--- config.mk ---
export PLATFORM = asap7
export DESIGN_NAME = fetch_stage
export DESIGN_NICKNAME = d
export VERILOG_FILES = /design/src/rtl/fetch_stage_pkg.sv /design/src/rtl/fetch_stage_ifid_reg.sv /design/src/rtl/fetch_stage.sv
export SDC_FILE = /design/constraint.sdc
export NUM_CORES = 1
export LEC_CHECK = 0
export BUFFER_PORTS_ARGS = -buffer_cell BUFx2_ASAP7_75t_R
export CORE_AREA = 0.8 0.8 26.4 26.6
export CORNER = WC
export CTS_BUF_LIST = BUFx8_ASAP7_75t_R
export CTS_CLUSTER_SIZE = 25
export DETAILED_ROUTE_END_ITERATION = 16
export DIE_AREA = 0 0 27.2 27.4
export PLACE_DENSITY_LB_ADDON = 0.08
export SYNTH_ARGS = -nofsm -noshare
export SYNTH_HDL_FRONTEND = slang
export SYNTH_HIERARCHICAL = 1
export SYNTH_MINIMUM_KEEP_SIZE = 0
export SYNTH_SLANG_ARGS = --single-unit
--- constraint.sdc ---
# times in ps, capacitances in fF
create_clock -name clk_i -period 680 [get_ports clk_i]
set_clock_uncertainty 5 [all_clocks]
set_input_delay 136 -clock clk_i [delete_from_list [all_inputs] [get_ports clk_i]]
set_output_delay 136 -clock clk_i [all_outputs]
set_load 10 [all_outputs]
--- src/rtl/fetch_stage_pkg.sv ---
// fetch_stage_pkg: shared fetch-stage types, MIPS opcode/field constants and helpers.
package fetch_stage_pkg;

  typedef enum logic [1:0] {
    ST_IDLE,
    ST_REQ,
    ST_HOLD,
    ST_DROP
  } fetch_state_e;

  localparam logic [31:0] NOP_INSTR = 32'h0000_0000;
  localparam logic [5:0]  OP_J      = 6'b000010;
  localparam logic [5:0]  OP_BEQ    = 6'b000100;

  localparam int OPC_HI = 31;
  localparam int OPC_LO = 26;
  localparam int TGT_HI = 25;
  localparam int TGT_LO = 0;

  // j target: upper nibble of the delay-slot PC, 26-bit word index, byte offset 0
  function automatic logic [31:0] jump_target(input logic [31:0] pc4, input logic [31:0] instr);
    return {pc4[31:28], instr[TGT_HI:TGT_LO], 2'b00};
  endfunction

endpackage

--- src/rtl/fetch_stage_ifid_reg.sv ---
// ifid_reg: IF/ID pipeline register; flush beats load, hold blocks load.
module ifid_reg
  import fetch_stage_pkg::*;
(
  input  logic        clk_i,
  input  logic        rst_i,
  input  logic        load_i,
  input  logic        hold_i,
  input  logic        flush_i,
  input  logic [31:0] instr_i,
  input  logic [31:0] pc4_i,
  output logic        valid_o,
  output logic [31:0] instr_o,
  output logic [31:0] pc4_o
);

  logic        valid_q, valid_d;
  logic [31:0] instr_q, instr_d;
  logic [31:0] pc4_q, pc4_d;
  logic        take;

  assign take = load_i & ~hold_i;

  always_comb begin
    valid_d = flush_i ? 1'b0      : take ? 1'b1    : valid_q;
    instr_d = flush_i ? NOP_INSTR : take ? instr_i : instr_q;
    pc4_d   = flush_i ? 32'h0     : take ? pc4_i   : pc4_q;
  end

  always_ff @(posedge clk_i or negedge rst_i) begin
    if (!rst_i) begin
      valid_q <= 1'b0;
      instr_q <= NOP_INSTR;
      pc4_q   <= 32'h0;
    end else begin
      valid_q <= valid_d;
      instr_q <= instr_d;
      pc4_q   <= pc4_d;
    end
  end

  assign valid_o = valid_q;
  assign instr_o = instr_q;
  assign pc4_o   = pc4_q;

endmodule

--- src/rtl/fetch_stage.sv ---
// fetch_stage: MIPS instruction fetch with variable-latency imem, one-entry
// stall hold buffer and single-bubble branch/jump redirect.
module fetch_stage
  import fetch_stage_pkg::*;
#(
  parameter logic [31:0] RESET_PC = 32'h0000_0000
) (
  input  logic        clk_i,
  input  logic        rst_i,
  input  logic        start_i,
  input  logic        stall_i,
  input  logic        branch_taken_i,
  input  logic [31:0] branch_target_i,
  input  logic        jump_i,
  output logic        imem_req_o,
  output logic [31:0] imem_addr_o,
  input  logic        imem_ready_i,
  input  logic [31:0] imem_rdata_i,
  output logic [31:0] pc_o,
  output logic        ifid_valid_o,
  output logic [31:0] ifid_instr_o,
  output logic [31:0] ifid_pc4_o
);

  fetch_state_e state_q, state_d;
  logic [31:0]  pc_q, pc_d;
  logic [31:0]  drop_addr_q, drop_addr_d;
  logic [31:0]  hb_instr_q, hb_instr_d;
  logic [31:0]  hb_pc4_q, hb_pc4_d;
  logic [31:0]  pc4, target_raw, target, ld_instr, ld_pc4;
  logic         redirect, ld;

  assign pc4        = pc_q + 32'd4;
  assign redirect   = (state_q != ST_IDLE) && (branch_taken_i || (jump_i && ifid_valid_o));
  assign target_raw = branch_taken_i ? branch_target_i : jump_target(ifid_pc4_o, ifid_instr_o);
  assign target     = {target_raw[31:2], 2'b00};
  assign ld_instr   = (state_q == ST_HOLD) ? hb_instr_q : imem_rdata_i;
  assign ld_pc4     = (state_q == ST_HOLD) ? hb_pc4_q : pc4;

  assign imem_req_o  = (state_q == ST_REQ) || (state_q == ST_DROP);
  assign imem_addr_o = (state_q == ST_DROP) ? drop_addr_q : pc_q;
  assign pc_o        = pc_q;

  always_comb begin
    state_d     = state_q;
    pc_d        = redirect ? target : pc_q;
    drop_addr_d = drop_addr_q;
    hb_instr_d  = hb_instr_q;
    hb_pc4_d    = hb_pc4_q;
    ld          = 1'b0;
    case (state_q)
      ST_IDLE: state_d = start_i ? ST_REQ : ST_IDLE;
      ST_REQ: begin
        if (redirect) begin
          // outstanding request must still complete, so remember its address
          state_d     = imem_ready_i ? ST_REQ : ST_DROP;
          drop_addr_d = pc_q;
        end else if (imem_ready_i) begin
          pc_d = pc4;
          ld   = 1'b1;
          if (stall_i) begin
            hb_instr_d = imem_rdata_i;
            hb_pc4_d   = pc4;
            state_d    = ST_HOLD;
          end
        end
      end
      ST_HOLD: begin
        if (redirect) begin
          state_d = ST_REQ;
        end else if (!stall_i) begin
          ld      = 1'b1;
          state_d = ST_REQ;
        end
      end
      ST_DROP: state_d = imem_ready_i ? ST_REQ : ST_DROP;
      default: state_d = ST_IDLE;
    endcase
  end

  always_ff @(posedge clk_i or negedge rst_i) begin
    if (!rst_i) begin
      state_q     <= ST_IDLE;
      pc_q        <= RESET_PC;
      drop_addr_q <= RESET_PC;
      hb_instr_q  <= NOP_INSTR;
      hb_pc4_q    <= 32'h0;
    end else begin
      state_q     <= state_d;
      pc_q        <= pc_d;
      drop_addr_q <= drop_addr_d;
      hb_instr_q  <= hb_instr_d;
      hb_pc4_q    <= hb_pc4_d;
    end
  end

  ifid_reg u_ifid (
    .clk_i   (clk_i),
    .rst_i   (rst_i),
    .load_i  (ld),
    .hold_i  (stall_i),
    .flush_i (redirect),
    .instr_i (ld_instr),
    .pc4_i   (ld_pc4),
    .valid_o (ifid_valid_o),
    .instr_o (ifid_instr_o),
    .pc4_o   (ifid_pc4_o)
  );

endmodule

==> impl_results.md, run 1 <==
* Outcome: completed
* GPL Wtd Cong at 0.557
* Sequential share of the synthesized area at 0.424
* RSZ-0062 raised after global routing: false
* WP data required at 539 ps
* Ratio of cells with drive above 1 in the final layout at 0.333
* DRC Markers at 0
* Vias per Instance at 7.11
* I/O Buffers at 198
* CORE AREA at 655 sq um
* Power per cell area at 4960 nW/um^2
* Switch Pwr at 0.436 mW
* Clock share of power at 0.186
* DRT iter0 DRCs at 281
* GR Overflow Total at 0
* Final wirelength at 5200 um
* Vias in the first global route at 11.8k
* Fin cells at 1853
* Root Driver: BUFx8
* Crit Path Category: flip-flop to primary output
* Post_cts resized at 0
* Die extent in y at 27.4 um
* First-pass GRT wire length at 7530 um
* Crit. End Element: primary output
* Fmax at 1560 MHz
* Worst-Margin Slew at 280 ps
* Overall Power at 0.998 mW
* Leakage at 1990 nW
* Final Core Density at 0.307
* CTS Buf Count at 17
* Routed WL per cell at 2.81 um
* DP Cell Count at 1818
* Clk buf depth at 2
* Seq cells post-synth at 195
* Layout area overhead at 15.5%
* DP Wirelength at 3680 um
* Worst Hold Class: input port to async pin
* Clock latency on the worst-skew pair at 101 ps
* FF-to-FF End: u_ifid/pc4_o[21]
* Comb power frac at 0.441
* Ys flop type: DFFASRHQNx1
* FFs w/ async S/R, synth at 1.00
* Gate Count Post-Synth at 1274
* Worst Setup EP: imem_addr_o[30]
* Pint at 0.561 mW
* Type of origin of the critical path: flip-flop
* Sw frac at 0.436
* Final hold viol count at 0
* CP arrival at 500 ps
* Cells on worst reg2reg path at 7
* TritonCTS clock tree: built
* CTS sink cnt at 195
* Commonest non-fill, non-tap cell in the layout: BUFx2
* Hold-fix buffers, CTS at 0
* Worst-path fanout max at 63
* Min Hold Slack at 38.1 ps
* Register area at 73.9 sq um
* Share of Yosys cell area claimed by the top area cell type at 0.424
* Die W at 27.2 um
* Fill count at 3325
* Reg2Reg Setup Slack at 84 ps
* Max-Cap Viols at 0
* Post-synthesis cell area at 174 sq um
* Synth area leaders: DFFASRHQNx1 42%, NOR2x1 8.0%, AO21x1 6.6%
* Mean Syn Cell Area at 0.137 sq um
* Area occupied by multi-input gates at 83.1 sq um
* Leading area contributor after synthesis: DFFASRHQNx1
* Crit path time final at 641 ps
* Vias post-DR at 13.2k
* Most frequent cells in the layout: 227 x BUFx2, 195 x DFFASRHQNx1, 195 x TIEHIx1, 160 x NOR2x1, 131 x AO21x1
* Distinct cells, synth at 40
* Post-CTS Repair Setup Buffers at 1
* Max Slew Vio Count at 0
* Setup_tns at 0 ps
* Final setup violation count at 0
* H-tree depth at 4
* Setup crit start: state_q[0]
* Worst-path clk slew at 31 ps
* Fin crit share at 0.942
* Post-route ant nets at 0
* Slew margin rel. at 0.126
* Antenna diodes at 0
* Die area at 745 sq um
* Pin count of the biggest net entering global routing at 65
* TritonRoute pass-1 iters at 3
* Worst R2R Start: pc_o[4]
* Initial Util at 0.266
* FP Rows at 95
* Ports at 201
* Tot GR Track Use at 0.0838
* Sequential share of power at 0.373
* VDD IR max at 1.81 mV
* Final nets at 1673
* Yosys synthesis warning count at 33
[critical path, stage by stage (launching register included)]
cell and delay [ps]:
DFFASRHQNx1 120, NOR2x1 53, BUFx6f 89, OA21x2 60
BUFx2 59
[routing by layer]
layer | up-vias | global-route usage | wire length [um]
M7 | - | 0 | 0
M2 | 7668 | 0.211 | 2360
M6 | 0 | 0 | 0
M3 | 609 | 0.157 | 2400
M1 | 4776 | - | -
M4 | 124 | 0.0225 | 307
M5 | 0 | 0.0205 | 135
[through the flow]
stage	worst slack, ps	area (sq um)
CTS	6.87	201
finish	39.3	201
detailed placement	64.8	196
floorplan	90.6	183
global placement	66.9	196
global route	13.2	201
[kinds of logic after synthesis]
| logic type | synth area share |
|---|---|
| other cells | 0.000502 |
| compound gates | 0.234 |
| xor+xnor | 0.0129 |
| simple gates | 0.230 |
| flops | 0.424 |
| buf+inv | 0.0985 |
[area by class of cell]
class,count,share of cell area
clock buffers,18,0.0156
tie cells,195,0.0424
repair buffers,248,0.0949
inverters,108,0.0241
well taps,238,0.0345
multi-input cells,837,0.413
flip-flops and latches,195,0.367
clock inverters,14,0.00840
[state kept, by name (all words and copies together) (netlist names)]
register / cells
state_q: 2
hb_pc4_q: 32
u_ifid/instr_o: 32
u_ifid/pc4_o: 32
drop_addr_q: 32
pc_o: 32
u_ifid/valid_o: 1
hb_instr_q: 32
[cells in the mapped netlist, drive strengths merged (13+ instances only)]
library cell	number
AND2	43
AND4	66
AO21	192
BUF	132
DFFASRHQN	195
INV	108
NAND2	100
NOR2	160
OA21	94
OA211	16
OAI21	23
OR3	21
OR4	30
XNOR2	13
[power by group through the flow]
stage / registers [mW] / clock network (mW) / logic (mW)
2_1_floorplan: 0.369 / 0 / 0.380
3_3_place_gp: 0.379 / 0 / 0.440
3_5_place_dp: 0.379 / 0 / 0.441
4_1_cts: 0.373 / 0.193 / 0.443
5_1_grt: 0.377 / 0.201 / 0.460
6_report: 0.373 / 0.186 / 0.440
[worst min-delay path by stage]
stage,endpoint,slack [ps],cells past startpoint
floorplan,hb_pc4_q[7],75,1
detailed placement,hb_pc4_q[7],78,1
finish,drop_addr_q[31],38,1
global placement,hb_pc4_q[7],77,1
CTS,drop_addr_q[31],34,1
global route,drop_addr_q[31],27,1
Power figures use the tool's default switching activity.
==> run 2: changes to the inputs <==
--- a/config.mk
+++ b/config.mk
@@ -6,13 +6,16 @@
 export NUM_CORES = 1
 export LEC_CHECK = 0
 export BUFFER_PORTS_ARGS = -buffer_cell BUFx2_ASAP7_75t_R
+export CELL_PAD_IN_SITES_DETAIL_PLACEMENT = 1
+export CELL_PAD_IN_SITES_GLOBAL_PLACEMENT = 1
 export CORE_AREA = 0.8 0.8 26.4 26.6
 export CORNER = WC
 export CTS_BUF_LIST = BUFx8_ASAP7_75t_R
 export CTS_CLUSTER_SIZE = 25
 export DETAILED_ROUTE_END_ITERATION = 16
 export DIE_AREA = 0 0 27.2 27.4
-export PLACE_DENSITY_LB_ADDON = 0.08
+export MAX_ROUTING_LAYER = M5
+export PLACE_DENSITY = 0.61
 export SYNTH_ARGS = -nofsm -noshare
 export SYNTH_HDL_FRONTEND = slang
 export SYNTH_HIERARCHICAL = 1
==> impl_results.md, run 2 (same netlist as run 1, synthesis figures left out) <==
* Outcome: completed
* Max Slew Vio Count at 0 (unchanged)
* Fin cells at 1848 (-0.27%)
* WP data required at 539 ps (about the same)
* GR Overflow Total at 0 (unchanged)
* Max-Cap Viols at 0 (unchanged)
* TritonRoute pass-1 iters at 3 (unchanged)
* Comb power frac at 0.438 (-0.003)
* Sw frac at 0.440 (+0.00373)
* Routed WL per cell at 2.74 um (-2.5%)
* Commonest non-fill, non-tap cell in the layout: BUFx2
* Crit Path Category: flip-flop to primary output
* Worst-Margin Slew at 240 ps (-39.9 ps)
* Post-route ant nets at 0 (unchanged)
* CTS sink cnt at 195 (unchanged)
* Fin worst setup slack at 68.0 ps (+28.7 ps)
* H-tree depth at 4 (unchanged)
* DRC Markers at 0 (unchanged)
* Vias per Instance at 7.18 (+0.92%)
* Fmax at 1630 MHz (+4.7%)
* Crit. End Element: primary output
* Worst Hold Class: input port to async pin
* Switch Pwr at 0.441 mW (+1.2%)
* Most frequent cells in the layout: 222 x BUFx2, 195 x DFFASRHQNx1, 195 x TIEHIx1, 160 x NOR2x1, 131 x AO21x1
* Reg2Reg Setup Slack at 83 ps (about the same)
* CP arrival at 471 ps (-29 ps)
* TritonCTS clock tree: built
* Overall Power at 1.00 mW (+0.31%)
* Fin crit share at 0.900 (-0.0422)
* Layout area overhead at 15.8%
* FP Rows at 95 (unchanged)
* Leakage at 2000 nW (+0.47%)
* Worst-path fanout max at 64 (+1.6%)
* VDD IR max at 1.70 mV (-6.2%)
* Final hold viol count at 0 (unchanged)
* Worst-path clk slew at 31 ps (about the same)
* CTS Buf Count at 17 (unchanged)
* Antenna diodes at 0 (unchanged)
* Fill count at 3679 (+11%)
* First-pass GRT wire length at 7490 um (-0.52%)
* Final nets at 1668 (-0.30%)
* Post_cts resized at 0 (unchanged)
* DRT iter0 DRCs at 282 (+0.36%)
* Tot GR Track Use at 0.106 (+0.0225)
* GPL Wtd Cong at 0.607 (+8.9%)
* Place WS at 55.7 ps (-9.08 ps)
* Setup_tns at 0 ps (unchanged)
* Sequential share of power at 0.374 (about the same)
* Clock latency on the worst-skew pair at 101 ps (about the same)
* RSZ-0062 raised after global routing: false
* Final setup violation count at 0 (unchanged)
* Power per cell area at 4960 nW/um^2 (about the same)
* Die area at 745 sq um (unchanged)
* Initial Util at 0.266 (unchanged)
* DP Cell Count at 1814 (-0.22%)
* Pin count of the biggest net entering global routing at 74 (+14%)
* Vias in the first global route at 12.3k (+4.4%)
* Crit path time final at 612 ps (-28.7 ps)
* Type of origin of the critical path: flip-flop
* CORE AREA at 655 sq um (unchanged)
* Ratio of cells with drive above 1 in the final layout at 0.331 (-0.00145)
* DP Wirelength at 3680 um (about the same)
* Ports at 201 (unchanged)
* Vias post-DR at 13.3k (+0.65%)
* Clock share of power at 0.188 (+0.002)
* Final wirelength at 5060 um (-2.7%)
* Pint at 0.559 mW (-0.35%)
* Root Driver: BUFx8
* Clk buf depth at 2 (unchanged)
* Die W at 27.2 um (unchanged)
* Die extent in y at 27.4 um (unchanged)
* Slew margin rel. at 0.251 (+0.125)
* I/O Buffers at 198 (unchanged)
-- run 2: changes by cell type in the layout (fill, tap and decap cells not counted), moves of 3 or more --
cell          change
BUFx2             -5
BUFx3             -3
BUFx6f            +5
CKINVDCx6p67      +3
-- run 2: per-stage QoR --
stage          utilization  hold WS (ps)  instance area [sq um]
6_report             0.308          40.1                    202
5_1_grt              0.308          35.2                    202
2_1_floorplan            -          74.7                    183
4_1_cts              0.308          43.9                    202
3_3_place_gp         0.299          77.9                    196
3_5_place_dp         0.299          80.8                    196
-- run 2: worst paths after layout --
check | from | end | cells past startpoint
setup / recovery | state_q[1] | imem_addr_o[8] | 4
hold / removal | rst_i | u_ifid/pc4_o[8] | 1
setup reg to reg | pc_o[3] | u_ifid/pc4_o[30] | 7
hold reg to reg | hb_pc4_q[7] | hb_pc4_q[7] | 1
max in group asynchronous | rst_i | drop_addr_q[8] | 2
min in group clk_i | imem_rdata_i[10] | hb_instr_q[10] | 2
-- run 2: repair_timing --
| item | 4_1_cts | 5_1_grt |
|---|---|---|
| hold buffers | 0 | 0 |
| endpoints found under the setup margin | 20 | 6 |
| pin swaps | 0 | 0 |
| setup buffers | 1 | 1 |
-- run 2: final cells by class --
class	count	area (sq um)	area share
Multi-Input combinational cell	837	83.1	0.412
Sequential cell	195	73.9	0.366
Timing Repair Buffer	243	19.0	0.0940
Tie cell	195	8.53	0.0422
Tap cell	238	6.94	0.0344
Inverter	108	4.86	0.0240
Clock buffer	17	2.97	0.0147
Clock inverter	15	2.57	0.0127
-- run 2: per-layer routing --
metal,wire [um],global-route usage
M3,2360,0.156
M4,336,0.0224
M6,0,-
M5,134,0.0202
M7,0,-
M2,2220,0.202
-- run 2: power by group through the flow --
| stage | Combinational (mW) | Sequential, mW | Clock, mW |
|---|---|---|---|
| finish | 0.439 | 0.375 | 0.188 |
| global route | 0.458 | 0.380 | 0.201 |
| CTS | 0.442 | 0.376 | 0.192 |
| detailed placement | 0.440 | 0.381 | 0 |
| global placement | 0.436 | 0.380 | 0 |
| floorplan | 0.380 | 0.369 | 0 |
-- run 2: worst max-delay path, cell delays in order, from the launching register on --
cell         delay, ps
DFFASRHQNx1        101
NOR2x1              31
BUFx6f              67
OA21x2              67
BUFx2               60
==> run 3: changes to the inputs <==
--- a/config.mk
+++ b/config.mk
@@ -5,17 +5,18 @@
 export SDC_FILE = /design/constraint.sdc
 export NUM_CORES = 1
 export LEC_CHECK = 0
+export ABC_AREA = 1
 export BUFFER_PORTS_ARGS = -buffer_cell BUFx2_ASAP7_75t_R
 export CELL_PAD_IN_SITES_DETAIL_PLACEMENT = 1
 export CELL_PAD_IN_SITES_GLOBAL_PLACEMENT = 1
-export CORE_AREA = 0.8 0.8 26.4 26.6
+export CORE_AREA = 0.8 0.8 26.9 27.1
 export CORNER = WC
 export CTS_BUF_LIST = BUFx8_ASAP7_75t_R
 export CTS_CLUSTER_SIZE = 25
 export DETAILED_ROUTE_END_ITERATION = 16
-export DIE_AREA = 0 0 27.2 27.4
+export DIE_AREA = 0 0 27.7 27.9
 export MAX_ROUTING_LAYER = M5
-export PLACE_DENSITY = 0.61
+export PLACE_DENSITY = 0.62
 export SYNTH_ARGS = -nofsm -noshare
 export SYNTH_HDL_FRONTEND = slang
 export SYNTH_HIERARCHICAL = 1
==> impl_results.md, run 3 <==
* Setup_tns at 0 ps (unchanged)
* Synth area leaders: DFFASRHQNx1 41%, NAND2x1 8.8%, NOR2x1 7.5%
* CTS Buf Count at 17 (unchanged)
* Design Area, Final at 209 sq um (+3.5%)
* Pin count of the biggest net entering global routing at 75 (+1.4%)
* GR Overflow Total at 0 (unchanged)
* Seq cells post-synth at 195 (unchanged)
* Post-route ant nets at 0 (unchanged)
* Worst-path fanout max at 8 (-88%)
* Clk buf depth at 2 (unchanged)
* Commonest cells in the netlist: 195 x DFFASRHQNx1, 184 x NAND2x1, 157 x NOR2x1, 155 x INVx1, 154 x AO21x1
* Type of origin of the critical path: flip-flop
* Post-Place Cell Area at 205 sq um (+4.4%)
* FP Rows at 97 (+2.1%)
* FF-to-FF End: u_ifid/instr_o[5]
* Most frequent cells in the layout: 214 x BUFx2, 195 x DFFASRHQNx1, 195 x TIEHIx1, 184 x NAND2x1, 156 x NOR2x1
* VDD IR max at 2.33 mV (+37%)
* Most Used Layer, Global Route: M2
* GPL Wtd Cong at 0.628 (+3.5%)
* Clock latency on the worst-skew pair at 103 ps (+2 ps)
* Distinct cells, synth at 35 (-13%)
* DRT iter0 DRCs at 227 (-20%)
* Vias in the first global route at 12.2k (-0.97%)
* Vias post-DR at 12.6k (-4.8%)
* Crit. End Element: primary output
* Yosys synthesis warning count at 33 (unchanged)
* Final hold viol count at 0 (unchanged)
* Leakage at 1940 nW (-2.9%)
* GR Util M2 at 0.174 (-0.0278)
* Cell with the most instances after synthesis: DFFASRHQNx1
* Post-synthesis cell area at 182 sq um (+4.5%)
* Ratio of cells with drive above 1 in the final layout at 0.275 (-0.0556)
* H-tree depth at 4 (unchanged)
* Outcome: completed
* Fin crit share at 0.948 (+0.0481)
* Place WS at 48.1 ps (-7.63 ps)
* WP data required at 539 ps (about the same)
* Tot GR Track Use at 0.104 (-0.00252)
* Routed WL per cell at 2.56 um (-6.4%)
* Crit path time final at 645 ps (+32.7 ps)
* FFs w/ async S/R, synth at 1.00 (unchanged)
* Worst R2R Start: state_q[0]
* Initial Util at 0.267 (+0.000669)
* Worst-path clk slew at 28 ps (-3 ps)
* Fmax at 1550 MHz (-5.1%)
* RSZ-0062 raised after global routing: false
* Crit Path Category: flip-flop to primary output
* Fill count at 3911 (+6.3%)
* Cells on worst reg2reg path at 7 (unchanged)
* M4 Use GR at 0.0276 (+0.00516)
* M3 usage at 0.166 (+0.0101)
* Die area at 773 sq um (+3.7%)
* Hold-fix buffers, CTS at 0 (unchanged)
* Root Driver: BUFx8
* Slew margin rel. at 0.201 (-0.0493)
* CTS sink cnt at 195 (unchanged)
* DRC Markers at 0 (unchanged)
* Gate Count Post-Synth at 1375 (+7.9%)
* Worst Hold Class: input port to async pin
* Antenna diodes at 0 (unchanged)
* CORE AREA at 683 sq um (+4.3%)
* Commonest non-fill, non-tap cell in the layout: BUFx2
* Mean Syn Cell Area at 0.132 sq um (-3.2%)
* Max Slew Vio Count at 0 (unchanged)
* Max-Cap Viols at 0 (unchanged)
* TritonCTS clock tree: built
* Ports at 201 (unchanged)
* Reg2Reg Setup Slack at 81 ps (-3 ps)
* Min Hold Slack at 48.3 ps (+8.18 ps)
* TritonRoute pass-1 iters at 4 (+1)
* DP Wirelength at 3890 um (+5.8%)
* Worst-Margin Slew at 256 ps (+15.8 ps)
* Die extent in y at 27.9 um (+1.8%)
* CP arrival at 504 ps (+33 ps)
* Layout area overhead at 14.8%
* Power per cell area at 8390 nW/um^2 (+69%)
* Final setup violation count at 0 (unchanged)
* Share of Yosys cell area claimed by the top area cell type at 0.406 (-0.0184)
* Fin worst setup slack at 35.3 ps (-32.7 ps)
* Final nets at 1775 (+6.4%)
* First-pass GRT wire length at 7360 um (-1.7%)
* Die W at 27.7 um (+1.8%)
* I/O Buffers at 198 (unchanged)
* Ys flop type: DFFASRHQNx1
* Final wirelength at 5020 um (-0.71%)
* Sequential share of the synthesized area at 0.406 (-0.0184)
* Vias per Instance at 6.44 (-10%)
* Leading area contributor after synthesis: DFFASRHQNx1
==> run 3: final cells by class <==
cell class,instances,area [sq um],share of cell area
multi-input combinational,900,90.4,0.432
sequential,195,73.9,0.354
timing repair buffer,229,17.4,0.0834
tie,195,8.53,0.0408
inverter,166,7.51,0.0359
tap,243,7.09,0.0339
clock buffer,18,3.15,0.0151
clock inverter,14,1.06,0.00509
==> run 3: timing repair <==
| action | 4_1_cts | 5_1_grt |
|---|---|---|
| setup buffers | 0 | 0 |
| resized for setup | 1 | 0 |
| hold endpoints to repair | 0 | 0 |
| endpoints found under the setup margin | 30 | 0 |
==> run 3: worst max-delay path by stage <==
stage / startpoint / endpoint / slack, ps / cells after the start
global route: state_q[0] / imem_addr_o[27] / 4 / 5
detailed placement: branch_taken_i / u_ifid/pc4_o[21] / 48 / 10
finish: state_q[0] / imem_addr_o[27] / 35 / 5
floorplan: u_ifid/valid_o / u_ifid/instr_o[26] / 104 / 11
CTS: state_q[0] / imem_addr_o[27] / 21 / 5
global placement: jump_i / u_ifid/pc4_o[21] / 53 / 10
==> run 3: kinds of logic (layout without fill, tap and decap cells) <==
group	Yosys count	in the layout	synth area share
simple gates	504	504	0.259
xor+xnor	21	21	0.0185
other cells	2	195	0.000480
flops	195	195	0.406
compound gates	375	375	0.218
buf+inv	278	427	0.0980
==> run 3: per-stage QoR <==
stage | cells | power (mW) | utilization
4_1_cts | 1960 | 1.77 | 0.306
2_1_floorplan | 1568 | 1.43 | -
3_5_place_dp | 1928 | 1.60 | 0.300
5_1_grt | 1960 | 1.83 | 0.306
6_report | 1960 | 1.75 | 0.306
3_3_place_gp | 1928 | 1.59 | 0.300
==> run 3: critical path, cell delays in order, from the launching register on <==
cell         delay [ps]
DFFASRHQNx1         143
NOR2x2               67
BUFx2                68
NOR2x1               23
AO21x1               42
BUFx2                56
==> run 3: power breakdown <==
group          internal (mW)  total [mW]  switching, mW
registers              0.401       0.499         0.0970
clock network         0.0768       0.177         0.0997
logic                  0.356        1.08          0.722
total                  0.834        1.75          0.919
==> run 3: layer usage <==
layer | wire length (um) | vias to the layer above
M2 | 2020 | 7224
M1 | - | 4758
M5 | 190 | 0
M4 | 316 | 135
M7 | 0 | -
M6 | 0 | 0
M3 | 2500 | 508
